### config.mk
export PLATFORM = ihp-sg13g2
export DESIGN_NAME = corrige_hamming
export DESIGN_NICKNAME = d
export VERILOG_FILES = /design/src/rtl/corrige_hamming_pkg.sv /design/src/rtl/corrige_hamming_sindrome.sv /design/src/rtl/corrige_hamming.sv
export SDC_FILE = /design/constraint.sdc
export NUM_CORES = 1
export LEC_CHECK = 0
export ABC_CLOCK_PERIOD_IN_PS = 3700
export BUFFER_PORTS_ARGS = -buffer_cell sg13g2_buf_1
export CAP_MARGIN = 20
export CORE_MARGIN = 20
export CORE_UTILIZATION = 55
export DETAILED_ROUTE_END_ITERATION = 6
export HOLD_SLACK_MARGIN = 0.08
export PLACE_DENSITY_LB_ADDON = 0.08
export SYNTH_ARGS = -nofsm -noshare
export SYNTH_HDL_FRONTEND = slang
export SYNTH_HIERARCHICAL = 1
export SYNTH_SLANG_ARGS = --single-unit
### constraint.sdc
create_clock -name clk -period 3.7 [get_ports clk]
set_clock_uncertainty 0.2 [all_clocks]
set_input_delay 0.185 -clock clk [delete_from_list [all_inputs] [get_ports clk]]
set_output_delay 0.185 -clock clk [all_outputs]
set_load 0.03 [all_outputs]
### src/rtl/corrige_hamming_pkg.sv
// Shared definitions for the Hamming(15,11) decoder: widths, bit layout and syndrome helpers.
package corrige_hamming_pkg;

    localparam int LARG_CODIGO = 15;
    localparam int LARG_DADO   = 11;
    localparam int LARG_SIND   = 4;

    // 1-based codeword positions of the parity bits
    localparam int POS_P1 = 1;
    localparam int POS_P2 = 2;
    localparam int POS_P4 = 4;
    localparam int POS_P8 = 8;

    typedef logic [LARG_CODIGO-1:0] codigo_t;
    typedef logic [LARG_DADO-1:0]   dado_t;
    typedef logic [LARG_SIND-1:0]   sind_t;

    function automatic bit eh_paridade(input int pos);
        return (pos == POS_P1) || (pos == POS_P2) || (pos == POS_P4) || (pos == POS_P8);
    endfunction

    // 1-based position of data bit di: the i-th non-parity position
    function automatic int pos_dado(input int i);
        int n;
        int r;
        n = 0;
        r = 0;
        for (int k = 1; k <= LARG_CODIGO; k++) begin
            if (!eh_paridade(k)) begin
                if (n == i) r = k;
                n++;
            end
        end
        return r;
    endfunction

    // Codeword bits covered by syndrome bit j (positions with bit j set)
    function automatic codigo_t mascara_sindrome(input int j);
        codigo_t m;
        m = '0;
        for (int k = 1; k <= LARG_CODIGO; k++) begin
            m[k-1] = ((k >> j) & 1) != 0;
        end
        return m;
    endfunction

    function automatic sind_t calc_sindrome(input codigo_t c);
        sind_t s;
        for (int j = 0; j < LARG_SIND; j++) begin
            s[j] = ^(c & mascara_sindrome(j));
        end
        return s;
    endfunction

endpackage

### src/rtl/corrige_hamming_sindrome.sv
// Combinational 15->4 Hamming syndrome; the value equals the 1-based position of a single flipped bit.
module sindrome_hamming
    import corrige_hamming_pkg::*;
(
    input  logic [LARG_CODIGO-1:0] codigo,
    output logic [LARG_SIND-1:0]   sindrome
);

    genvar gi;
    generate
        for (gi = 0; gi < LARG_SIND; gi++) begin : g_bit
            localparam codigo_t MASCARA = mascara_sindrome(gi);
            assign sindrome[gi] = ^(codigo & MASCARA);
        end
    endgenerate

endmodule

### src/rtl/corrige_hamming.sv
// Two-stage streaming Hamming(15,11) decoder: S1 registers word+syndrome, S2 corrects and extracts data.
module corrige_hamming
    import corrige_hamming_pkg::*;
#(
    parameter int LARGURA_CONTADOR = 16
)
(
    input  logic                        clk,
    input  logic                        rst,
    input  logic [LARG_CODIGO-1:0]      entrada,
    input  logic                        entrada_valida,
    output logic                        entrada_pronta,
    output logic [LARG_DADO-1:0]        saida,
    output logic                        saida_valida,
    input  logic                        saida_pronta,
    output logic [LARG_SIND-1:0]        sindrome,
    output logic                        erro_corrigido,
    input  logic                        limpa_contador,
    output logic [LARGURA_CONTADOR-1:0] contador_erros
);

    localparam logic [LARGURA_CONTADOR-1:0] CONT_MAX = '1;

    logic                        v1_reg;
    codigo_t                     codigo1_reg;
    sind_t                       sind1_reg;
    logic                        v2_reg;
    dado_t                       saida_reg;
    sind_t                       sind2_reg;
    logic                        erro2_reg;
    logic [LARGURA_CONTADOR-1:0] contador_reg;

    sind_t   sind_entrada;
    codigo_t codigo_corrigido;
    dado_t   dado_next;
    logic    pronta2;

    sindrome_hamming u_sindrome (
        .codigo   (entrada),
        .sindrome (sind_entrada)
    );

    // S2 can load when empty or when its word leaves this cycle
    assign pronta2        = !v2_reg || saida_pronta;
    assign entrada_pronta = !v1_reg || pronta2;

    genvar gi;
    generate
        // Syndrome 0 matches no position, so a clean word passes untouched
        for (gi = 0; gi < LARG_CODIGO; gi++) begin : g_corrige
            assign codigo_corrigido[gi] = codigo1_reg[gi] ^ (sind1_reg == LARG_SIND'(gi + 1));
        end
        for (gi = 0; gi < LARG_DADO; gi++) begin : g_extrai
            localparam int POS = pos_dado(gi);
            assign dado_next[gi] = codigo_corrigido[POS-1];
        end
    endgenerate

    always_ff @(posedge clk) begin
        if (rst) begin
            v1_reg       <= 1'b0;
            codigo1_reg  <= '0;
            sind1_reg    <= '0;
            v2_reg       <= 1'b0;
            saida_reg    <= '0;
            sind2_reg    <= '0;
            erro2_reg    <= 1'b0;
            contador_reg <= '0;
        end else begin
            if (entrada_pronta) begin
                v1_reg <= entrada_valida;
                if (entrada_valida) begin
                    codigo1_reg <= entrada;
                    sind1_reg   <= sind_entrada;
                end
            end
            if (pronta2) begin
                v2_reg <= v1_reg;
                if (v1_reg) begin
                    saida_reg <= dado_next;
                    sind2_reg <= sind1_reg;
                    erro2_reg <= (sind1_reg != '0);
                end
            end
            if (limpa_contador) begin
                contador_reg <= '0;
            end else if (v2_reg && saida_pronta && erro2_reg && (contador_reg != CONT_MAX)) begin
                contador_reg <= contador_reg + 1'b1;
            end
        end
    end

    assign saida          = saida_reg;
    assign saida_valida   = v2_reg;
    assign sindrome       = sind2_reg;
    assign erro_corrigido = erro2_reg;
    assign contador_erros = contador_reg;

endmodule

=== Word level (Yosys, flattened, before mapping) ===
Cells that the tools add are included.
W data, S select, Z words.

* Register bits: 53
* Word-level logic and storage cells: 47

* $add $sub $neg: 1
* Equality and inequality tests: 12
* Bitwise gates (word level): 11
* Reductions and logical operators: 15

{| class="wikitable"
|+ Operator list
! kind !! number
|-
| $reduce_xor A15 Y1 || 4
|-
| $eq A4 B4 Y1 const B || 7
|-
| $add A16 B1 Y16 const B || 1
|-
| $ne A16 B16 Y1 const B || 1
|-
| $eq A4 B3 Y1 const B || 3
|-
| $xor A1 B1 Y1 || 11
|-
| $eq A4 B2 Y1 const B || 1
|-
| $reduce_and A2 Y1 || 2
|-
| $reduce_bool A4 Y1 || 1
|-
| $logic_and A1 B1 Y1 || 3
|-
| $logic_not A1 Y1 || 2
|-
| $logic_or A1 B1 Y1 || 2
|-
| $reduce_or A2 Y1 || 1
|}

=== Longest topological paths before layout ===
Gate-level depths: netlist (run 1).

* Depth in word-level cells: 4
* Mapped depth: 6
* Depth with buffers taken out: 6

=== Cells and area by module ===
The synthesis (run 1) kept the hierarchy.

{| class="wikitable"
|+ By module, submodules not included
! module !! times used !! cells an instance !! area an instance (µm²) !! sequential area each (µm²)
|-
| corrige_hamming || 1 || 295 || 4546.9 || 2400.5
|-
| sindrome_hamming || 1 || 22 || 319.3 || 0.0
|}

=== Least setup slack after synthesis (run 1) ===
OpenSTA, ideal clock, no wires.

* Kind: flip-flop to flip-flop
* From: reg contador_reg[1], in the netlist contador_erros[1]
* To: reg contador_reg[14], in the netlist contador_erros[14]
* Arrival: 1115 ps
* Slack: 2246 ps
* Cell stages (with the launch flop): 5
* Buffers on the path: 0
* Period minus slack after synthesis: 1454 ps
* Path through: dfrbpq_1 -> nand4_1 -> nor3_2 -> nand3_1 -> a221oi_1

* Cells in the longest elaborated chain, start to end: 2
* Elaborated cells between the ends (all ways): 3
* Those cells by class: add/sub: 1; eq/ne: 1; reduce/logical: 1

{| class="wikitable"
|+ Ends and longest elaborated chain
! element !! line !! RTL
|-
| from (decl) || corrige_hamming.sv:31 || <nowiki>logic [LARGURA_CONTADOR-1:0] contador_reg;</nowiki>
|-
| from (signal assigned) || corrige_hamming.sv:88 || <nowiki>contador_reg <= contador_reg + 1'b1;</nowiki>
|-
| parallel branches: the longest is 2 deep, another holds $add A16 B1 Y16 || -- ||
|}

Several ways; the timed one is not identified.
A chain may end at the register's enable or synchronous reset.

=== Worst setup path after layout (run 1) ===
Same ends and word-level chain as after synthesis.

==> metrics.md, run 1 <==
| Metric | Value |
|---|---|
| Metal3 wire length | ~4.4 mm |
| Hold WS | 0.102 ns |
| Critical-path cell list | nand4_1 -> nor3_2 -> buf_1 -> nand3_1 -> a221oi_1 |
| Simple-gate area share of the yosys netlist | 0.294 |
| Origin of the critical flop-to-flop path | contador_erros[1] |
| CP max-delay cell | nand4_1 |
| Pleak | roughly 170 nW |
| Max frequency | 624 MHz |
| Worst Path Required | 3.59 ns |
| Vias in the first global route | around 2500 |
| Multiplexer share of the synthesized area | 0 |
| Ys Warns | 4 |
| Synth area leader | dfrbpq_1 |
| Vias/cell | 5.46 |
| Final nets | 468 |
| Clk Latency, worst-skew pair | 0.23 ns |
| Design Area, Final | a little over 6000 µm² |
| Status | finished clean |
| Routed Metal4 length | about 110 µm |
| Total internal power | roughly 0.0009 W |
| Rel. slew slack | 0.838 |
| CTS Sinks | 49 |
| Final setup fails | 0 |
| Die H | around 130 µm |
| Register area | around 2400 µm² |
| Std-Cell Rows | 24 |
| Synth Instances | about 320 |
| Area of the mapped netlist | approximately 5000 µm² |
| H-tree levels | 3 |
| Sw frac | 0.188 |
| Max cap viols | 0 |
| Psw | 0.000208 W |
| DRT Pass-1 Iters | 4 |
| Detailed Route WL | 9.49 mm |
| Final WS setup | 2.10 ns |
| Gr ovfl total | 0 |
| Clock Path Buffers | 2 |
| PwrDens | 182 nW/µm² |
| CTS tree | done |
| Max-fanout violation count | 0 |
| Area of the die | about 18000 µm² |
| Clk pwr share | 0.191 |
| Wire length on Metal2 | between 4 and 5 mm |
| Main combinational cell family by area after synthesis | simple AND/OR/NAND/NOR gates |
| #FFs+latches synth | 49 |
| Worst reg-to-reg path cell count | 5 |
| Max reg flops | 16 |
| Most common cell in the netlist | dfrbpq_1 |
| Share of post-route cells with drive strength above 1 | 0.0287 |
| Routability cong. | 0.517 |
| Peak supply drop | 1.51 mV |
| Clock slew seen by the registers of the worst setup and hold paths | 0.05 ns |
| Routed via count | 2474 |
| Area of the multi-input gates | 2260 µm² |
| Complex-gate fraction of the synthesized area | 0.101 |
| Worst hold start | sindrome[0] |
| Initial antenna violation count | 0 |
| Input/output buffers | 53 |
| Hpwl dp | 7.29 mm |
| WP buf/inv | 1 |
| Wire length per cell | between 20 and 25 µm |
| Crit start category | flip-flop |
| Critical path's top delay family | simple AND/OR/NAND/NOR gates |
| Arrival time at the worst endpoint | 1.49 ns |
| Largest net degree at the start of global routing | 9 |
| Sequential share of power | 0.686 |
| Area contributors post-synth | dfrbpq_1 49%, a21oi_1 7.6%, nand2_1 7.0%, nor3_1 6.7%, xnor2_1 5.7% |
| Setup TNS | 0 ns |
| Initial DRC count | 173 |
| Area Overhead vs Synth | 24.7% |
| Crit path capture type | flip-flop |
| R2R Setup Slk | 2.10 ns |
| Worst Max-Slew Pin Slew | 0.407 ns |
| RSZ-0062 raised after global routing | false |
| Min cycle time layout | 1.60 ns |
| First-pass GRT wire length | around 15 mm |
| Slew Viols, Final | 0 |
| Gr usage total | 0.0766 |
| I/O pin count | 54 |
| Synth cell types | 27 |
| Sequential area share after synthesis | 0.493 |
| Core Util, Final | 0.715 |
| Synthesized area per cell | 15.4 µm² |
| Post-route ant nets | 0 |
| Tcrit/Tclk final | 0.433 |
| CTS Buf Count | 9 |
| Logic pwr share | 0.123 |
| Worst Hold Depth | 2 |
| Worst Hold Class | flip-flop to flip-flop |
| Synth top area share | 0.493 |
| Crit Path Category | flip-flop to flip-flop |
| Final Hold Vio Count | 0 |
| Placed instance area | about 5600 µm² |
| Max incr delay on CP | 0.38 ns |
| # Taps | 0 |
| Die Wd | 134 µm |
| Starting Density | 0.573 |
| DP Worst Slack | 2.12 ns |
| Fillers | 431 |
| Worst Setup SP | contador_erros[1] |
| Antenna Cells | 0 |
| Clk root buf | buf_4 |
| Crit-path max FO | 7 |
| Core Region | 8490 µm² |
| Commonest cells post-synth | 49 x dfrbpq_1, 47 x nand2_1, 41 x a21oi_1 |
| Xor and xnor area share after synthesis | 0.0686 |
| RR Endpoint | contador_erros[14] |
| Ys flop type | dfrbpq_1 |
| Hold Path Sink | sindrome[0] |
| DRC viols | 0 |
| Setup repair bufs after CTS | 0 |
-- repair_timing --
| action | 4_1_cts | 5_1_grt |
|---|---|---|
| endpoints found under the setup margin | 0 | 0 |
| hold buffers | 18 | 0 |
| resized for setup | 0 | 0 |
| endpoints found under the hold margin | 27 | 0 |
-- power groups by stage --
stage	sequential, W	clock [W]	combinational (W)
detailed placement	0.000768	0	0.000123
CTS	0.000758	0.000219	0.000134
global placement	0.000767	0	0.000120
finish	0.000758	0.000211	0.000136
global route	0.000759	0.000236	0.000151
floorplan	0.000771	0	0.0000844
-- placed cells by master (no fill, tap or decap), types with 7 or more instances in the layout --
master         netlist  final
o21ai_1              7      7
buf_1               16     70
tiehi                1     49
dlygate4sd3_1        0     18
inv_1               16     23
nor3_1              36     36
dfrbpq_1            49     49
nand2_1             47     47
a21oi_1             41     41
nand4_1              8      8
xnor2_1             19     19
nand3_1             10     10
buf_4                0      9
nor2_1              23     23
nor2b_1              7      7
-- how the worst max path moves through the flow --
| stage | to | slack, ns | depth (start not counted) |
|---|---|---|---|
| 2_1_floorplan | contador_erros[14] | 2.25 | 4 |
| 3_3_place_gp | contador_erros[14] | 2.25 | 5 |
| 3_5_place_dp | contador_erros[14] | 2.12 | 5 |
| 4_1_cts | contador_erros[14] | 2.11 | 7 |
| 5_1_grt | contador_erros[14] | 1.98 | 5 |
| 6_report | contador_erros[14] | 2.10 | 5 |
-- stage by stage --
step / total power [W] / cells
after floorplan: 0.000856 / 365
after detailed placement: 0.000891 / 419
final: 0.00111 / 453
after global placement: 0.000887 / 419
after CTS: 0.00111 / 453
after global routing: 0.00115 / 453
-- cell families (layout without fill, tap and decap cells) --
group,after synthesis,count (layout)
and+or+nand+nor,160,160
AOI/OAI and AO/OA,52,52
DFF,49,49
xor gates and xnor gates,23,23
buffers and inverters,32,120
other,1,49
-- routing by layer --
metal	global-route usage	part of all wire	up-vias
Metal1	-	-	1337
Metal2	0.195	0.52	1106
Metal4	0.000799	0.012	0
Metal5	0	0	-
Metal3	0.120	0.46	31
-- cell type report --
cell class              count  area share
repair buffers             88       0.132
tie cells                  49      0.0586
clock inverters             7     0.00628
flip-flops and latches     49       0.396
clock buffers               9      0.0215
inverters                  16      0.0143
multi-input cells         235       0.372
-- worst min-delay path: stages (launching register included) --
cell and delay (ns):
dfrbpq_1 0.18, nand2_1 0.03, a21oi_1 0.05
Note: power is estimated with default switching activity, not from simulation.
==> run 2: changes to the inputs <==
Settings changed: ABC_CLOCK_PERIOD_IN_PS 3700 to 1400, CORE_UTILIZATION 55 to 51.
Clock period 3.7 ns to 1.4 ns, I/O delays scaled along.
==> run 2 against run 1 <==
Effect of this change:
- final area grew 4.2%
- power grew to 2.7 times the previous value
- clock power grew to 2.7 times the previous value
- wire length grew 2.1%
- non-clock buffer count grew 24
- critical endpoint is now contador_erros[10]
- critical path type is now input port to flip-flop
- first-iteration DRC count grew 8.7%
- sequential share of layout area shrank 1.5 points
- combinational power grew to 2.7 times the previous value
- via count grew 2.5%
- core utilization shrank 2.8 points
- sequential cell count is the same
- count of clock-buffer cells in the layout is the same
==> metrics.md, run 2 (same netlist as run 1, synthesis figures left out) <==
| Metric | Value |
|---|---|
| Status | finished clean (unchanged) |
| Hpwl dp | 7.42 mm (was 7.29 mm) |
| Hold WS | 0.0767 ns (was 0.102 ns) |
| Final non-filler cell total | 477 (was 453) |
| First-pass GRT wire length | 15.6 mm (was 15.4 mm) |
| Min cycle time layout | 1.37 ns |
| Starting Density | 0.528 (was 0.573) |
| Vias in the first global route | 2619 (was 2529) |
| Crit path capture type | flip-flop (unchanged) |
| CP max-delay cell | dlygate4sd3_1 (was nand4_1) |
| Max cap viols | 0 (unchanged) |
| RR Endpoint | contador_erros[0] (was contador_erros[14]) |
| Worst Setup SP | limpa_contador (was contador_erros[1]) |
| DRT Pass-1 Iters | 4 (unchanged) |
| DRC viols | 0 (unchanged) |
| Max reg flops | 16 (unchanged) |
| Initial antenna violation count | 0 (unchanged) |
| Tcrit/Tclk final | 0.978 |
| Worst Hold Depth | 5 (was 2) |
| PwrDens | 466 nW/µm² (was 182 nW/µm²) |
| Routed Metal4 length | 153 µm (was 113 µm) |
| Commonest non-fill, non-tap cell in the layout | buf_1 (unchanged) |
| RSZ-0062 raised after global routing | false (unchanged) |
| Gr ovfl total | 0 (unchanged) |
| CTS Buf Count | 9 (unchanged) |
| Clock slew seen by the registers of the worst setup and hold paths | 0.05 ns (about the same) |
| Post-layout power | 0.00295 W (was 0.00111 W) |
| Origin of the critical flop-to-flop path | erro_corrigido (was contador_erros[1]) |
| Largest net degree at the start of global routing | 9 (unchanged) |
| Core Region | 9210 µm² (was 8490 µm²) |
| Final setup fails | 0 (unchanged) |
| Setup TNS | 0 ns (unchanged) |
| CTS tree | done (unchanged) |
| Post-route ant nets | 0 (unchanged) |
| Final Hold Vio Count | 0 (unchanged) |
| Share of post-route cells with drive strength above 1 | 0.0566 (was 0.0287) |
| Commonest cells after routing, fill and taps aside | 82 x buf_1, 49 x tiehi, 46 x nand2_1 (was 70 x buf_1, 49 x dfrbpq_1, 49 x tiehi) |
| Arrival time at the worst endpoint | 1.26 ns (was 1.49 ns) |
| Routed via count | 2536 (was 2474) |
| # Taps | 0 (unchanged) |
| Pleak | 208 nW (was 174 nW) |
| WP buf/inv | 4 (was 1) |
| Final nets | 492 (was 468) |
| Area Overhead vs Synth | 30.0% (was 24.7%) |
| Detailed Route WL | 9.69 mm (was 9.49 mm) |
| Clk Latency, worst-skew pair | 0.23 ns (about the same) |
| Crit start category | input port (was flip-flop) |
| Critical path's top delay family | buffers and inverters (was simple AND/OR/NAND/NOR gates) |
| Antenna Cells | 0 (unchanged) |
| Clock Path Buffers | 2 (unchanged) |
| Placed insts | 434 (was 419) |
| Worst hold start | saida_pronta (was sindrome[0]) |
| Die H | 138 µm (was 134 µm) |
| H-tree levels | 3 (unchanged) |
| R2R Setup Slk | 0.10 ns (was 2.10 ns) |
| Critical-path cell list | dlygate4sd3_1 -> buf_1 -> or2_1 -> dlygate4sd3_1 -> buf_1 -> a221oi_1 (was nand4_1 -> nor3_2 -> buf_1 -> nand3_1 -> a221oi_1) |
| Clk root buf | buf_4 (unchanged) |
| Rel. slew slack | 0.895 (was 0.838) |
| Max-fanout violation count | 0 (unchanged) |
| Die Wd | 138 µm (was 134 µm) |
| Vias/cell | 5.32 (was 5.46) |
| Slew Viols, Final | 0 (unchanged) |
| Hold Path Sink | contador_erros[5] (was sindrome[0]) |
| Crit Path Category | input port to flip-flop (was flip-flop to flip-flop) |
| I/O pin count | 54 (unchanged) |
| Worst reg-to-reg path cell count | 5 (unchanged) |
| Routability cong. | 0.532 (was 0.517) |
| Crit-path max FO | 6 (was 7) |
| Max frequency | about 730 MHz |
| Gr usage total | 0.0715 (was 0.0766) |
| CTS Sinks | 49 (unchanged) |
| Wire length per cell | 20.3 µm (was 20.9 µm) |
| Worst Max-Slew Pin Slew | 0.264 ns (was 0.407 ns) |
| Worst Path Required | 1.29 ns (was 3.59 ns) |
| Initial DRC count | 188 (was 173) |
| Worst Hold Class | input port to flip-flop (was flip-flop to flip-flop) |
| Wire length on Metal2 | 4.97 mm (unchanged) |
| Input/output buffers | 53 (unchanged) |
| Peak supply drop | 4.62 mV (was 1.51 mV) |
| Max incr delay on CP | 0.39 ns (was 0.38 ns) |
| Metal3 wire length | 4.56 mm (was 4.40 mm) |
| Std-Cell Rows | 25 (was 24) |
| Area of the die | 19000 µm² (was 18000 µm²) |
-- run 2: per-stage QoR --
stage	cell area (µm²)	utilization	worst slack (ns)
2_1_floorplan	5230	-	-0.0149
3_3_place_gp	5760	0.625	0.0715
3_5_place_dp	5760	0.625	0.0689
4_1_cts	6290	0.683	0.0369
5_1_grt	6330	0.687	0.00533
6_report	6330	0.687	0.0303
-- run 2: where the power goes --
part           switching, W  internal [W]
combinational      0.000210      0.000162
sequential        0.0000375       0.00197
clock              0.000318      0.000252
-- run 2: repair_timing --
action | in CTS | in global routing
setup buffers | 0 | 5
endpoints found under the setup margin | 0 | 10
hold endpoints to repair | 36 | 0
hold buffers | 22 | 0
gates resized for setup | 0 | 2
-- run 2: how the worst max path moves through the flow --
stage                                    end  slack (ns)  depth (start not counted)
after floorplan           contador_erros[14]       -0.01                          4
after global placement    contador_erros[14]        0.07                          6
after detailed placement  contador_erros[14]        0.07                          6
after CTS                  contador_erros[7]        0.04                          5
after global routing            sind1_reg[2]       0.005                          8
final                     contador_erros[10]        0.03                          6
-- run 2: worst register-to-register path: cells and delay by family, from the launching register on --
family                 cells  stage delay (ns)
AOI/OAI and AO/OA          1             0.07
buffers and inverters      2             0.49
DFF                        1             0.19
and+or+nand+nor            2             0.24
-- run 2: cell type report --
| cell class | count | area (µm²) |
|---|---|---|
| timing repair buffer | 112 | 1050 |
| clock buffer | 9 | 131 |
| tie | 49 | 356 |
| clock inverter | 7 | 38.1 |
| multi-input combinational | 235 | 2260 |
| fill | 469 | 2880 |
| inverter | 16 | 87.1 |
| sequential | 49 | 2410 |
-- run 2: routing by layer --
layer	global-route usage	up-vias	part of all wire
Metal3	0.114	31	0.47
Metal1	-	1395	-
Metal2	0.179	1110	0.51
Metal4	0	0	0.016
Metal5	0	-	0
